$ cat config.mk
export PLATFORM = ihp-sg13g2
export DESIGN_NAME = pkt_rx
export DESIGN_NICKNAME = d
export VERILOG_FILES = /design/src/rtl/pkt_rx_pkg.sv /design/src/rtl/pkt_rx_fifo.sv /design/src/rtl/pkt_rx.sv
export SDC_FILE = /design/constraint.sdc
export NUM_CORES = 1
export LEC_CHECK = 0
export BUFFER_PORTS_ARGS = -buffer_cell sg13g2_buf_2
export CORE_MARGIN = 20
export CORE_UTILIZATION = 30
export CTS_BUF_LIST = sg13g2_buf_8
export DETAILED_ROUTE_END_ITERATION = 6
export HOLD_SLACK_MARGIN = 0.05
export PLACE_DENSITY = 0.47
export SLEW_MARGIN = 30
export SYNTH_ARGS = -nofsm -noshare
export SYNTH_HDL_FRONTEND = slang
export SYNTH_SLANG_ARGS = --single-unit
$ cat constraint.sdc
create_clock -name clk -period 1.9 [get_ports clk]
set_input_delay 0.285 -clock clk [delete_from_list [all_inputs] [get_ports clk]]
set_output_delay 0.285 -clock clk [all_outputs]
set_load 0.005 [all_outputs]
$ cat src/rtl/pkt_rx_pkg.sv
// Shared pkt_rx definitions: register map, STATUS/CTRL bit positions, header layout, FSM states.
package pkt_rx_pkg;

  localparam int DEST_W = 4;
  localparam int LEN_W  = 4;

  typedef struct packed {
    logic [DEST_W-1:0] dest;
    logic [LEN_W-1:0]  len;
  } hdr_t;

  localparam logic [7:0] REG_STATUS   = 8'h00;
  localparam logic [7:0] REG_DATA     = 8'h01;
  localparam logic [7:0] REG_PKT_CNT  = 8'h02;
  localparam logic [7:0] REG_ERR_CNT  = 8'h03;
  localparam logic [7:0] REG_CTRL     = 8'h04;
  localparam logic [7:0] REG_DROP_CNT = 8'h05;
  localparam logic [7:0] REG_MAX_LEN  = 8'h06;

  localparam int ST_AVAIL = 0;
  localparam int ST_EMPTY = 1;
  localparam int ST_PERR  = 2;
  localparam int ST_LERR  = 3;
  localparam int ST_OVF   = 4;

  localparam int CTRL_EN       = 0;
  localparam int CTRL_CLR      = 1;
  localparam int CTRL_ADDR_LSB = 4;

  typedef enum logic [2:0] {
    S_IDLE,
    S_PAYLOAD,
    S_PARITY,
    S_WAIT_END,
    S_DROP
  } state_e;

  function automatic logic [7:0] sat_inc(input logic [7:0] v);
    return (v == 8'hFF) ? v : v + 8'd1;
  endfunction

endpackage

$ cat src/rtl/pkt_rx_fifo.sv
// Byte FIFO with speculative write pointer: writes land past commit_ptr until commit/rollback.
// Reads never pass commit_ptr; one slot is held back so a speculative header always has room.
module pkt_rx_fifo #(
  parameter int DEPTH = 32,
  localparam int AW = $clog2(DEPTH),
  localparam int PW = AW + 1
) (
  input  logic          clk,
  input  logic          rst,
  input  logic          wr_en_i,
  input  logic [7:0]    wr_dat_i,
  input  logic          commit_i,
  input  logic          rollback_i,
  input  logic          rd_en_i,
  output logic [7:0]    rd_dat_o,
  output logic [PW-1:0] avail_o,
  output logic [PW-1:0] free_o
);

  localparam logic [PW-1:0] CAP = PW'(DEPTH - 1);

  logic [7:0]    mem_q [DEPTH];
  logic [PW-1:0] wr_ptr_q, wr_ptr_d;
  logic [PW-1:0] commit_ptr_q, commit_ptr_d;
  logic [PW-1:0] rd_ptr_q, rd_ptr_d;

  assign avail_o  = commit_ptr_q - rd_ptr_q;
  assign free_o   = CAP - (wr_ptr_q - rd_ptr_q);
  assign rd_dat_o = mem_q[rd_ptr_q[AW-1:0]];

  always_comb begin
    wr_ptr_d     = wr_ptr_q;
    commit_ptr_d = commit_ptr_q;
    rd_ptr_d     = rd_ptr_q;
    if (rollback_i) begin
      wr_ptr_d = commit_ptr_q;
    end else if (wr_en_i) begin
      wr_ptr_d = wr_ptr_q + PW'(1);
    end
    if (commit_i) begin
      commit_ptr_d = wr_ptr_q;
    end
    if (rd_en_i && (avail_o != '0)) begin
      rd_ptr_d = rd_ptr_q + PW'(1);
    end
  end

  always_ff @(posedge clk) begin
    if (rst) begin
      wr_ptr_q     <= '0;
      commit_ptr_q <= '0;
      rd_ptr_q     <= '0;
    end else begin
      wr_ptr_q     <= wr_ptr_d;
      commit_ptr_q <= commit_ptr_d;
      rd_ptr_q     <= rd_ptr_d;
    end
  end

  always_ff @(posedge clk) begin
    if (wr_en_i && !rollback_i) begin
      mem_q[wr_ptr_q[AW-1:0]] <= wr_dat_i;
    end
  end

endmodule

$ cat src/rtl/pkt_rx.sv
// Packet receiver: deframes rxd/rx_vld, checks len/parity, commits good frames to a FIFO popped via CPU regs; no rx backpressure
// (unfit frames are dropped), dout registered one cycle after cs. PKT_RX_STATS_EN adds DROP_CNT and MAX_LEN registers.
module pkt_rx
  import pkt_rx_pkg::*;
#(
  parameter int         FIFO_DEPTH  = 32,
  parameter logic [3:0] MY_ADDR_RST = 4'h0
) (
  input  logic       clk,
  input  logic       rst,
  input  logic [7:0] rxd,
  input  logic       rx_vld,
  input  logic       cs,
  input  logic [7:0] addr,
  input  logic       rw,
  input  logic [7:0] din,
  output logic [7:0] dout,
  output logic       pkt_avail,
  output logic       err
);

  localparam int PW = $clog2(FIFO_DEPTH) + 1;

  state_e        state_q, state_d;
  hdr_t          hdr;
  logic [3:0]    len_q, len_d;
  logic [3:0]    cnt_q, cnt_d;
  logic [7:0]    xor_q, xor_d;
  logic          vld_q;
  logic          en_q;
  logic [3:0]    my_addr_q;
  logic          ovf_q, lerr_q, perr_q;
  logic [7:0]    pkt_cnt_q, err_cnt_q, dout_q;
  logic [PW-1:0] need;

  logic          wr_en, commit, rollback;
  logic          set_ovf, set_lerr, set_perr, inc_pkt, inc_err;
  logic [7:0]    fifo_dat;
  logic [PW-1:0] fifo_avail, fifo_free;

  logic          rd_acc, wr_acc, pop, sts_wr, ctrl_wr, clr_cnt;
  logic [7:0]    status, rd_val;

`ifdef PKT_RX_STATS_EN
  logic          inc_drop;
  logic [7:0]    drop_cnt_q, max_len_q;
`endif

  assign hdr = hdr_t'(rxd);

  pkt_rx_fifo #(.DEPTH(FIFO_DEPTH)) u_fifo (
    .clk       (clk),
    .rst       (rst),
    .wr_en_i   (wr_en),
    .wr_dat_i  (rxd),
    .commit_i  (commit),
    .rollback_i(rollback),
    .rd_en_i   (pop),
    .rd_dat_o  (fifo_dat),
    .avail_o   (fifo_avail),
    .free_o    (fifo_free)
  );

  always_comb begin
    state_d  = state_q;
    len_d    = len_q;
    cnt_d    = cnt_q;
    xor_d    = xor_q;
    wr_en    = 1'b0;
    commit   = 1'b0;
    rollback = 1'b0;
    set_ovf  = 1'b0;
    set_lerr = 1'b0;
    set_perr = 1'b0;
    inc_pkt  = 1'b0;
    inc_err  = 1'b0;
`ifdef PKT_RX_STATS_EN
    inc_drop = 1'b0;
`endif
    need     = PW'(hdr.len) + PW'(1);
    case (state_q)
      S_IDLE: begin
        if (rx_vld) begin
          // vld_q high here only after reset: the tail of a cut frame
          if (vld_q) begin
            state_d = S_DROP;
          end else begin
            wr_en = 1'b1;
            xor_d = rxd;
            len_d = hdr.len;
            cnt_d = '0;
            if (!en_q) begin
              state_d = S_DROP;
            end else if (hdr.dest != my_addr_q) begin
              state_d = S_DROP;
`ifdef PKT_RX_STATS_EN
              inc_drop = 1'b1;
`endif
            end else if (fifo_free < need) begin
              state_d = S_DROP;
              set_ovf = 1'b1;
            end else if (hdr.len != '0) begin
              state_d = S_PAYLOAD;
            end else begin
              state_d = S_PARITY;
            end
          end
        end
      end
      S_PAYLOAD: begin
        if (rx_vld) begin
          wr_en = 1'b1;
          xor_d = xor_q ^ rxd;
          cnt_d = cnt_q + 4'd1;
          if (cnt_q + 4'd1 == len_q) state_d = S_PARITY;
        end else begin
          rollback = 1'b1;
          set_lerr = 1'b1;
          inc_err  = 1'b1;
          state_d  = S_IDLE;
        end
      end
      S_PARITY: begin
        // folding the parity byte in leaves zero on a match
        if (rx_vld) begin
          xor_d   = xor_q ^ rxd;
          state_d = S_WAIT_END;
        end else begin
          rollback = 1'b1;
          set_lerr = 1'b1;
          inc_err  = 1'b1;
          state_d  = S_IDLE;
        end
      end
      S_WAIT_END: begin
        if (rx_vld) begin
          rollback = 1'b1;
          set_lerr = 1'b1;
          state_d  = S_DROP;
        end else if (xor_q == 8'h00) begin
          commit  = 1'b1;
          inc_pkt = 1'b1;
          state_d = S_IDLE;
        end else begin
          rollback = 1'b1;
          set_perr = 1'b1;
          inc_err  = 1'b1;
          state_d  = S_IDLE;
        end
      end
      S_DROP: begin
        rollback = 1'b1;
        if (!rx_vld) state_d = S_IDLE;
      end
      default: state_d = S_IDLE;
    endcase
  end

  always_ff @(posedge clk) begin
    if (rst) begin
      state_q <= S_IDLE;
      len_q   <= '0;
      cnt_q   <= '0;
      xor_q   <= '0;
      vld_q   <= 1'b1;
    end else begin
      state_q <= state_d;
      len_q   <= len_d;
      cnt_q   <= cnt_d;
      xor_q   <= xor_d;
      vld_q   <= rx_vld;
    end
  end

  assign rd_acc    = cs && !rw;
  assign wr_acc    = cs && rw;
  assign pkt_avail = (fifo_avail != '0);
  assign pop       = rd_acc && (addr == REG_DATA) && pkt_avail;
  assign sts_wr    = wr_acc && (addr == REG_STATUS);
  assign ctrl_wr   = wr_acc && (addr == REG_CTRL);
  assign clr_cnt   = ctrl_wr && din[CTRL_CLR];
  assign status    = {3'b000, ovf_q, lerr_q, perr_q, !pkt_avail, pkt_avail};
  assign err       = ovf_q || lerr_q || perr_q;
  assign dout      = dout_q;

  always_comb begin
    rd_val = 8'h00;
    case (addr)
      REG_STATUS:   rd_val = status;
      REG_DATA:     rd_val = pkt_avail ? fifo_dat : 8'h00;
      REG_PKT_CNT:  rd_val = pkt_cnt_q;
      REG_ERR_CNT:  rd_val = err_cnt_q;
      REG_CTRL:     rd_val = {my_addr_q, 3'b000, en_q};
`ifdef PKT_RX_STATS_EN
      REG_DROP_CNT: rd_val = drop_cnt_q;
      REG_MAX_LEN:  rd_val = max_len_q;
`endif
      default:      rd_val = 8'h00;
    endcase
  end

  always_ff @(posedge clk) begin
    if (rst) begin
      dout_q    <= 8'h00;
      en_q      <= 1'b1;
      my_addr_q <= MY_ADDR_RST;
      ovf_q     <= 1'b0;
      lerr_q    <= 1'b0;
      perr_q    <= 1'b0;
      pkt_cnt_q <= 8'h00;
      err_cnt_q <= 8'h00;
    end else begin
      if (rd_acc) dout_q <= rd_val;
      if (ctrl_wr) begin
        en_q      <= din[CTRL_EN];
        my_addr_q <= din[CTRL_ADDR_LSB +: 4];
      end
      if (set_ovf) ovf_q <= 1'b1;
      else if (sts_wr && din[ST_OVF]) ovf_q <= 1'b0;
      if (set_lerr) lerr_q <= 1'b1;
      else if (sts_wr && din[ST_LERR]) lerr_q <= 1'b0;
      if (set_perr) perr_q <= 1'b1;
      else if (sts_wr && din[ST_PERR]) perr_q <= 1'b0;
      if (clr_cnt) pkt_cnt_q <= 8'h00;
      else if (inc_pkt) pkt_cnt_q <= sat_inc(pkt_cnt_q);
      if (clr_cnt) err_cnt_q <= 8'h00;
      else if (inc_err) err_cnt_q <= sat_inc(err_cnt_q);
    end
  end

`ifdef PKT_RX_STATS_EN
  always_ff @(posedge clk) begin
    if (rst) begin
      drop_cnt_q <= 8'h00;
      max_len_q  <= 8'h00;
    end else begin
      if (clr_cnt) drop_cnt_q <= 8'h00;
      else if (inc_drop) drop_cnt_q <= sat_inc(drop_cnt_q);
      if (clr_cnt) max_len_q <= 8'h00;
      else if (commit && ({4'h0, len_q} > max_len_q)) max_len_q <= {4'h0, len_q};
    end
  end
`endif

endmodule

==> qor.tcl, run 1 <==
set qor(outcome) {complete, no violations}
set qor(n_fill_cell) 6250
set qor(core_sq_mm) 0.0991
set qor(initial_antenna_violation_count) 1
set qor(final.setup_skew_ns) 0.0129
set qor(grt_first_pass_wirelength_um) 89400
set qor(clk_latency_ns) 0.32
set qor(clkPwrFrac) 0.269
set qor(dp_hpwl_um) 46700
set qor(timing.critical_path.arrival_ns) 1.93
set qor(yosysSeqAreaShare) 0.540
set qor(fp.dieArea_sq_mm) 0.127
set qor(grt.total_usage) 0.0628
set qor(port_buffers) 38
set qor(critPathMaxStageDelay_ns) 0.30
set qor(clock_path_buffers) 3
set qor(least_margin_pin_slew_ns) 0.485
set qor(initial_utilization) 0.303
set qor(numCtsBuffers) 51
set qor(synth.top_cell.area_share) 0.540
set qor(total_switching_power_mw) 2.47
set qor(cts.repair.resized) 0
set qor(slew_viol_final) 0
set qor(synth.yosys.warnings) 1
set qor(setup_violations) 0
set qor(drtIter0Drc) 400
set qor(critPathMaxFanout) 8
set qor(root_buffer) {buf_8}
set qor(cts_hold_buffers) 0
set qor(timing.critical_path.slowest_stage_cell) {dfrbpq_1}
set qor(drv_cap) 0
set qor(synthesis.area_per_instance_sq_um) 23.4
set qor(drt.antenna.violating_nets) 0
set qor(area_growth_pct) 13.1
set qor(synth_commonest_cells) {dfrbpq_1 (331), mux2_1 (262), mux4_1 (78), nor2_1 (78), nand2_1 (72)}
set qor(vias) 10300
set qor(detail_route.vias_per_cell) 5.93
set qor(max_fanout_violation_count) 0
set qor(drt_drc_violations_left) 0
set qor(p_int_mw) 12.6
set qor(setup_repair_after_global_routing_missed_its_margin) {no}
set qor(power_frac_seq) 0.665
set qor(min_path_type) {primary input to flop}
set qor(critical_path.cell_chain) {buf_8, buf_2, mux4_1, mux4_1, mux2_1, a221oi_1, nor2_1}
set qor(p_leak_nw) 4230
set qor(core.rowCount) 83
set qor(sort_of_element_at_the_start_of_the_critical_path) {flop}
set qor(postSynth.topFlopCell) {dfrbpq_1}
set qor(ys_ff_latch) 331
set qor(synthDistinctLibCells) 38
set qor(finalPower_mw) 15.1
set qor(floorplan.tapcells) 0
set qor(drtPass1Iterations) 4
set qor(syn-instance-count) 1284
set qor(cts.sinks) 331
set qor(finalCriticalPeriod_ns) 1.74
set qor(power.ir.vdd_worst_v) 0.00362
set qor(drive_gt1_frac) 0.102
set qor(final_min_period_over_clock_period) 0.914
set qor(worst_slew_margin_rel) 0.807
set qor(netSwitchingFraction) 0.164
set qor(cts.repair_timing.setup_buffer_count) 0
set qor(ioPinCount) 39
set qor(worst_setup_path_end_kind) {flop}
set qor(chipWidth_um) 356
set qor(num_antenna_cells) 0
set qor(tritoncts) {done}
set qor(synth.top_cells.by_area) {dfrbpq_1 (54%), mux2_1 (16%), mux4_1 (9.9%)}
set qor(gp_routability_congestion) 0.482
set qor(netlist_area_pre_place_sq_mm) 0.0300
set qor(grt_start_max_net_pins) 9
set qor(count_of_h_tree_levels_built_during_cts) 3
set qor(final.setup.tns_ns) 0
set qor(timing.critical_path.required_ns) 2.10
set qor(timing.final.hold_violations) 0
set qor(synth.largest_area_cell) {dfrbpq_1}
set qor(routed_wl_um) 61100
set qor(power.density_cell_area_mw_per_mm2) 443
set qor(cts.clk_slew.worst_paths_ns) 0.04
set qor(reg_to_reg_slack_setup_ns) 0.16
set qor(post_drt_wl_per_cell_um) 35.2
set qor(max_freq_mhz) 576
set qor(critical-path-top-cell-by-count) {mux4_1}
set qor(worst-setup-path-type) {flop to flop}
set qor(global_route.overflow_total) 0
set qor(grt_pass1_vias) 11300
set qor(p_comb_frac) 0.066
set qor(die_h_um) 356
set qor(finish.net_count) 1758
set qor(most_instantiated_library_cell_after_synthesis) {dfrbpq_1}
[stage by stage]
step	instances	worst slack [ns]	instance area [sq um]	util	hold slack [ns]
5_1_grt	1735	0.0411	34000	0.343	0.0746
2_1_floorplan	1614	0.573	32400	-	0.262
4_1_cts	1735	0.120	34000	0.343	0.0857
3_3_place_gp	1676	0.129	32600	0.329	0.272
6_report	1735	0.164	34000	0.343	0.135
3_5_place_dp	1676	0.137	32600	0.329	0.276
[flip-flops by register name (all words and copies together) (netlist names), 3 cells and up, named ones only]
signal / cells
cnt_q: 4
dout: 8
err_cnt_q: 8
len_q: 4
my_addr_q: 4
pkt_cnt_q: 8
state_q: 3
u_fifo.commit_ptr_q: 6
u_fifo.mem_q: 256
u_fifo.rd_ptr_q: 6
u_fifo.wr_ptr_q: 6
xor_q: 8
[cell usage in the layout (no fill, tap or decap), types with 14 or more instances in the layout]
| cell | instances |
|---|---|
| xnor2_1 | 21 |
| mux2_1 | 262 |
| buf_8 | 62 |
| buf_2 | 74 |
| inv_1 | 17 |
| tiehi | 331 |
| and2_1 | 19 |
| nor3_1 | 17 |
| xor2_1 | 25 |
| nor2b_1 | 14 |
| nand3_1 | 30 |
| dfrbpq_1 | 331 |
| nand2b_1 | 21 |
| a21oi_1 | 34 |
| mux4_1 | 78 |
| buf_1 | 101 |
| nand2_1 | 72 |
| nor2_1 | 78 |
| o21ai_1 | 54 |
[cell families (layout without fill, tap and decap cells)]
family | Yosys count | count (layout) | synth area share
buf+inv | 142 | 263 | 0.0519
xor+xnor | 46 | 46 | 0.0222
flops | 331 | 331 | 0.540
other cells | 1 | 331 | 0.000242
compound gates | 111 | 111 | 0.0362
simple gates | 313 | 313 | 0.0926
mux | 340 | 340 | 0.257
[power groups by stage]
| stage | registers, mW | clock network [mW] | logic, mW |
|---|---|---|---|
| floorplan | 10.1 | 0 | 0.723 |
| global placement | 10.1 | 0 | 0.995 |
| detailed placement | 10.1 | 0 | 1.00 |
| CTS | 10.0 | 4.13 | 1.01 |
| global route | 10.0 | 4.38 | 1.11 |
| finish | 10.0 | 4.05 | 0.993 |
[routing by layer]
metal,GRT usage,routed length (um),vias to the layer above
Metal3,0.110,29200,84
Metal5,0,0,-
Metal4,0.000531,738,0
Metal1,-,-,5475
Metal2,0.143,31100,4723
[critical path, delay by kind of cell, from the launching register on]
family                 cells  cell delay, ns
AND/OR/NAND/NOR            1            0.06
AO/OA/AOI/OAI              1            0.16
buffers and inverters      2            0.39
multiplexers               3            0.70
flip-flops                 1            0.30
[cell type report]
class | instances | area [sq um] | share of cell area
Timing Repair Buffer | 188 | 1640 | 0.0482
Clock inverter | 2 | 16.3 | 0.000481
Sequential cell | 331 | 16200 | 0.477
Multi-Input combinational cell | 810 | 12300 | 0.361
Clock buffer | 57 | 1340 | 0.0396
Inverter | 16 | 87.1 | 0.00256
Tie cell | 331 | 2400 | 0.0707
[path summary, 6_finish.rpt]
check | endpoint | depth (start not counted) | startpoint
worst min register to register | u_fifo.mem_q[19][3]$_DFFE_PP_ | 2 | u_fifo.mem_q[19][3]$_DFFE_PP_
worst max-delay path | dout[1]$_SDFFE_PP0P_ | 7 | flop
worst min-delay path | my_addr_q[1]$_SDFFE_PP0P_ | 2 | rst
worst max register to register | dout[1]$_SDFFE_PP0P_ | 7 | flop
Note: power is estimated with default switching activity, not from simulation.
==> inputs of run 2 (changes only) <==
Settings changed: CORE_ASPECT_RATIO from default to 0.75, CORE_UTILIZATION 30 to 49, PLACE_DENSITY 0.47 to 0.67.
==> qor.tcl, run 2 (synthesized netlist as in run 1, its figures left out) <==
set qor(grt.total_usage) 0.0887
set qor(final.setup_skew_ns) 0.0106
set qor(cts.repair_timing.setup_buffer_count) 0
set qor(detail_route.vias_per_cell) 5.93
set qor(grt_first_pass_wirelength_um) 84600
set qor(drtIter0Drc) 413
set qor(chipWidth_um) 326
set qor(drtPass1Iterations) 6
set qor(finish.net_count) 1752
set qor(initial_antenna_violation_count) 0
set qor(outcome) {complete, no violations}
set qor(area_growth_pct) 13.2
set qor(cts.clk_slew.worst_paths_ns) 0.04
set qor(tritoncts) {done}
set qor(die_h_um) 254
set qor(core_sq_mm) 0.0605
set qor(clk_latency_ns) 0.30
set qor(global_route.overflow_total) 0
set qor(ioPinCount) 39
set qor(numCtsBuffers) 51
set qor(clkPwrFrac) 0.268
set qor(netSwitchingFraction) 0.159
set qor(slew_viol_final) 0
set qor(initial_utilization) 0.497
set qor(setup_violations) 0
set qor(timing.critical_path.arrival_ns) 1.92
set qor(critPathMaxFanout) 8
set qor(worst_slew_margin_rel) 0.821
set qor(root_buffer) {buf_8}
set qor(floorplan.tapcells) 0
set qor(final.setup.tns_ns) 0
set qor(drt_drc_violations_left) 0
set qor(cts.repair.resized) 0
set qor(power.density_cell_area_mw_per_mm2) 440
set qor(largest_reg_flops) 256
set qor(total_switching_power_mw) 2.38
set qor(core.rowCount) 56
set qor(n_fill_cell) 3098
set qor(max_freq_mhz) 578
set qor(clock_path_buffers) 3
set qor(p_comb_frac) 0.063
set qor(rr_worst_depth) 8
set qor(worst-setup-path-type) {flop to flop}
set qor(vias) 10200
set qor(dp_hpwl_um) 42500
set qor(p_leak_nw) 1840
set qor(setup_repair_after_global_routing_missed_its_margin) {no}
set qor(num_antenna_cells) 0
set qor(finalCriticalPeriod_ns) 1.73
set qor(final_min_period_over_clock_period) 0.910
set qor(timing.final.hold_violations) 0
set qor(cts_hold_buffers) 0
set qor(cts.sinks) 331
set qor(max_fanout_violation_count) 0
set qor(drive_gt1_frac) 0.0943
set qor(power_frac_seq) 0.669
set qor(grt_start_max_net_pins) 9
set qor(min_path_type) {primary input to flop}
set qor(drv_cap) 0
set qor(fin_util) 0.562
set qor(sort_of_element_at_the_start_of_the_critical_path) {flop}
set qor(layout.cells.most_common_list) {dfrbpq_1 (331), tiehi (331), mux2_1 (262), buf_1 (109)}
set qor(least_margin_pin_slew_ns) 0.449
set qor(fp.dieArea_sq_mm) 0.0829
set qor(worst_setup_path_end_kind) {flop}
set qor(gp_routability_congestion) 0.478
set qor(port_buffers) 38
set qor(worstHoldStart) {din[5]}
set qor(power.ir.vdd_worst_v) 0.00628
set qor(timing.critical_path.required_ns) 2.09
set qor(hold-path-cell-count) 3
set qor(routed_wl_um) 55900
set qor(drt.antenna.violating_nets) 0
set qor(p_int_mw) 12.6
set qor(grt_pass1_vias) 11400
set qor(count_of_h_tree_levels_built_during_cts) 3
set qor(post_drt_wl_per_cell_um) 32.4
[run 2: cell types whose count changed in the layout (fill, tap and decap cells not counted)]
cell | before | now
buf_1 | 101 | 109
inv_1 | 17 | 16
buf_4 | 8 | 7
buf_8 | 62 | 67
buf_16 | 0 | 1
buf_2 | 74 | 55
[run 2: critical path, cell delays in order (launching register included)]
cell and delay (ns):
dfrbpq_1 0.47, buf_2 0.26, mux4_1 0.25, mux2_1 0.12, nor2_1 0.06, a21oi_1 0.09, mux2_1 0.17, a221oi_1 0.14
nor2_1 0.05
[run 2: area by class of cell]
class / instances / area, sq um / share of cell area
Clock buffer: 57 / 1340 / 0.0395
Inverter: 16 / 87.1 / 0.00256
Timing Repair Buffer: 182 / 1670 / 0.0492
Multi-Input combinational cell: 810 / 12300 / 0.361
Sequential cell: 331 / 16200 / 0.477
Tie cell: 331 / 2400 / 0.0707
Clock inverter: 1 / 10.9 / 0.000320
[run 2: per-layer routing]
layer,track usage,vias up,routed length [um]
Metal1,-,5454,-
Metal2,0.195,4674,27200
Metal3,0.162,113,28100
Metal4,0,2,621
Metal5,0,-,14
[run 2: worst paths after layout]
path | end | slack, ns
worst min register to register | u_fifo.mem_q[25][3]$_DFFE_PP_ | 0.29
worst max-delay path | dout[2]$_SDFFE_PP0P_ | 0.17
worst min-delay path | my_addr_q[1]$_SDFFE_PP0P_ | 0.16
worst max register to register | dout[2]$_SDFFE_PP0P_ | 0.17
[run 2: stage by stage]
step,setup slack (ns),hold slack (ns),power [mW],instances,instance area (sq um)
2_1_floorplan,0.573,0.262,10.8,1614,32400
3_3_place_gp,0.158,0.272,11.0,1670,32600
3_5_place_dp,0.181,0.278,11.0,1670,32600
4_1_cts,0.171,0.133,15.0,1728,34000
5_1_grt,0.0551,0.123,15.3,1728,34000
6_report,0.171,0.164,15.0,1728,34000
[run 2: power by group through the flow]
stage          Clock [mW]  Sequential, mW  Combinational, mW
6_report             4.00            10.0              0.948
5_1_grt              4.27            10.0               1.04
4_1_cts              4.02            10.0              0.938
3_5_place_dp            0            10.1              0.931
3_3_place_gp            0            10.1              0.916
2_1_floorplan           0            10.1              0.723
==> inputs of run 3 (changes only) <==
Clock period 1.9 ns to 1.7 ns, I/O delays scaled along.
==> qor.tcl, run 3 (synthesized netlist as in run 1, its figures left out) <==
set qor(outcome) {complete, no violations}
set qor(num_antenna_cells) 0
set qor(count_of_h_tree_levels_built_during_cts) 3
set qor(drt_drc_violations_left) 0
set qor(worst_hold_slack_ns) 0.134
set qor(root_buffer) {buf_8}
set qor(detailroute.wirelength.metal3_um) 27800
set qor(metal4_wirelength_um) 575
set qor(drv_cap) 0
set qor(stdcell_area_sq_mm) 0.0340
set qor(largest_reg_flops) 256
set qor(p_leak_nw) 1840
set qor(drtPass1Iterations) 4
set qor(post_drt_wl_per_cell_um) 31.8
set qor(finish.net_count) 1762
set qor(initial_utilization) 0.497
set qor(layout.area.seq_sq_mm) 0.0162
set qor(critPathMaxFanout) 8
set qor(cts.clk_slew.worst_paths_ns) 0.03
set qor(final.setup.tns_ns) 0
set qor(clock_path_buffers) 3
set qor(initial_antenna_violation_count) 0
set qor(routed_wl_um) 55200
set qor(timing.critical_path.arrival_ns) 1.80
set qor(floorplan.tapcells) 0
set qor(least_margin_pin_slew_ns) 0.318
set qor(vias) 10200
set qor(min_path_type) {primary input to flop}
set qor(cts.sinks) 331
set qor(grt_start_max_net_pins) 9
set qor(drt-metal2-wl_um) 26900
set qor(timing.critical_path.required_ns) 1.89
set qor(detail_route.vias_per_cell) 5.87
set qor(final_min_period_over_clock_period) 0.946
set qor(finalCriticalPeriod_ns) 1.61
set qor(gp_routability_congestion) 0.474
set qor(timing.final.hold_violations) 0
set qor(drt.antenna.violating_nets) 0
set qor(fp.dieArea_sq_mm) 0.0829
set qor(port_buffers) 38
set qor(die_h_um) 254
set qor(numCtsBuffers) 51
set qor(worst-setup-path-type) {flop to flop}
set qor(final.setup.worst_slack_ns) 0.0918
set qor(power.density_cell_area_mw_per_mm2) 492
set qor(setup_violations) 0
set qor(final_common_cell) {tiehi}
set qor(area_growth_pct) 13.2
set qor(global_route.overflow_total) 0
set qor(layout.cells.most_common_list) {tiehi (331), dfrbpq_1 (330), mux2_1 (262), buf_1 (108)}
set qor(max_freq_mhz) 622
set qor(grt_first_pass_wirelength_um) 83400
set qor(worst_setup_path_end_kind) {flop}
set qor(sort_of_element_at_the_start_of_the_critical_path) {flop}
set qor(final.setup_skew_ns) 0.00902
set qor(dp_hpwl_um) 41900
set qor(n_fill_cell) 3090
set qor(finalPower_mw) 16.7
set qor(tritoncts) {done}
set qor(ioPinCount) 39
set qor(layoutNonFillerInstCount) 1738
set qor(grt_pass1_vias) 11200
set qor(pre_cts_slack_ns) 0.0586
set qor(drive_gt1_frac) 0.101
set qor(multiInputGateArea_sq_mm) 0.0123
set qor(chipWidth_um) 326
set qor(slew_viol_final) 0
set qor(total_placed_instance_area_sq_mm) 0.0326
set qor(max_fanout_violation_count) 0
set qor(fin_util) 0.563
set qor(worst_slew_margin_rel) 0.873
set qor(core.rowCount) 56
set qor(clk_latency_ns) 0.31
set qor(core_sq_mm) 0.0605
set qor(numPlacedInstances) 1676
set qor(power.ir.vdd_worst_v) 0.0104
set qor(drtIter0Drc) 373
set qor(grt.total_usage) 0.0870
## run 3: power by group
part           internal, mW  switching [mW]
combinational         0.546           0.520
sequential             11.0           0.142
clock                  2.47            1.99
total                  14.1            2.66
## run 3: path summary, 6_finish.rpt
kind / start / to / slack (ns) / cells past startpoint
worst max-delay path: state_q[0]$_SDFFE_PP0P_ / u_fifo.mem_q[29][5]$_DFFE_PP_ / 0.09 / 8
worst min-delay path: din[5] / my_addr_q[1]$_SDFFE_PP0P_ / 0.13 / 3
worst max register to register: state_q[0]$_SDFFE_PP0P_ / u_fifo.mem_q[29][5]$_DFFE_PP_ / 0.09 / 8
worst min register to register: u_fifo.mem_q[15][3]$_DFFE_PP_ / u_fifo.mem_q[15][3]$_DFFE_PP_ / 0.29 / 2
## run 3: repair_timing
action                     in CTS  in global routing
hold buffers                    0                  0
setup endpoints to repair       0                 25
gates resized for setup         0                  2
setup buffers                   0                  4
## run 3: critical path: stages (launching register included)
cell,delay (ns)
dfrbpq_1,0.24
nand2b_1,0.11
and3_2,0.18
nand2_2,0.08
nor2_2,0.24
nand4_1,0.17
buf_2,0.12
buf_1,0.18
mux2_1,0.18
## run 3: final cells by class
cell class	count	area share
Tie cell	331	0.0706
Clock inverter	1	0.000320
Inverter	16	0.00256
Sequential cell	331	0.477
Clock buffer	57	0.0395
Timing Repair Buffer	192	0.0498
Multi-Input combinational cell	810	0.361
## run 3: metal layers
metal,share of wire,vias to the layer above,global-route usage
Metal5,0,-,0
Metal4,0.010,0,0
Metal3,0.50,95,0.160
Metal2,0.49,4647,0.190
Metal1,-,5463,-
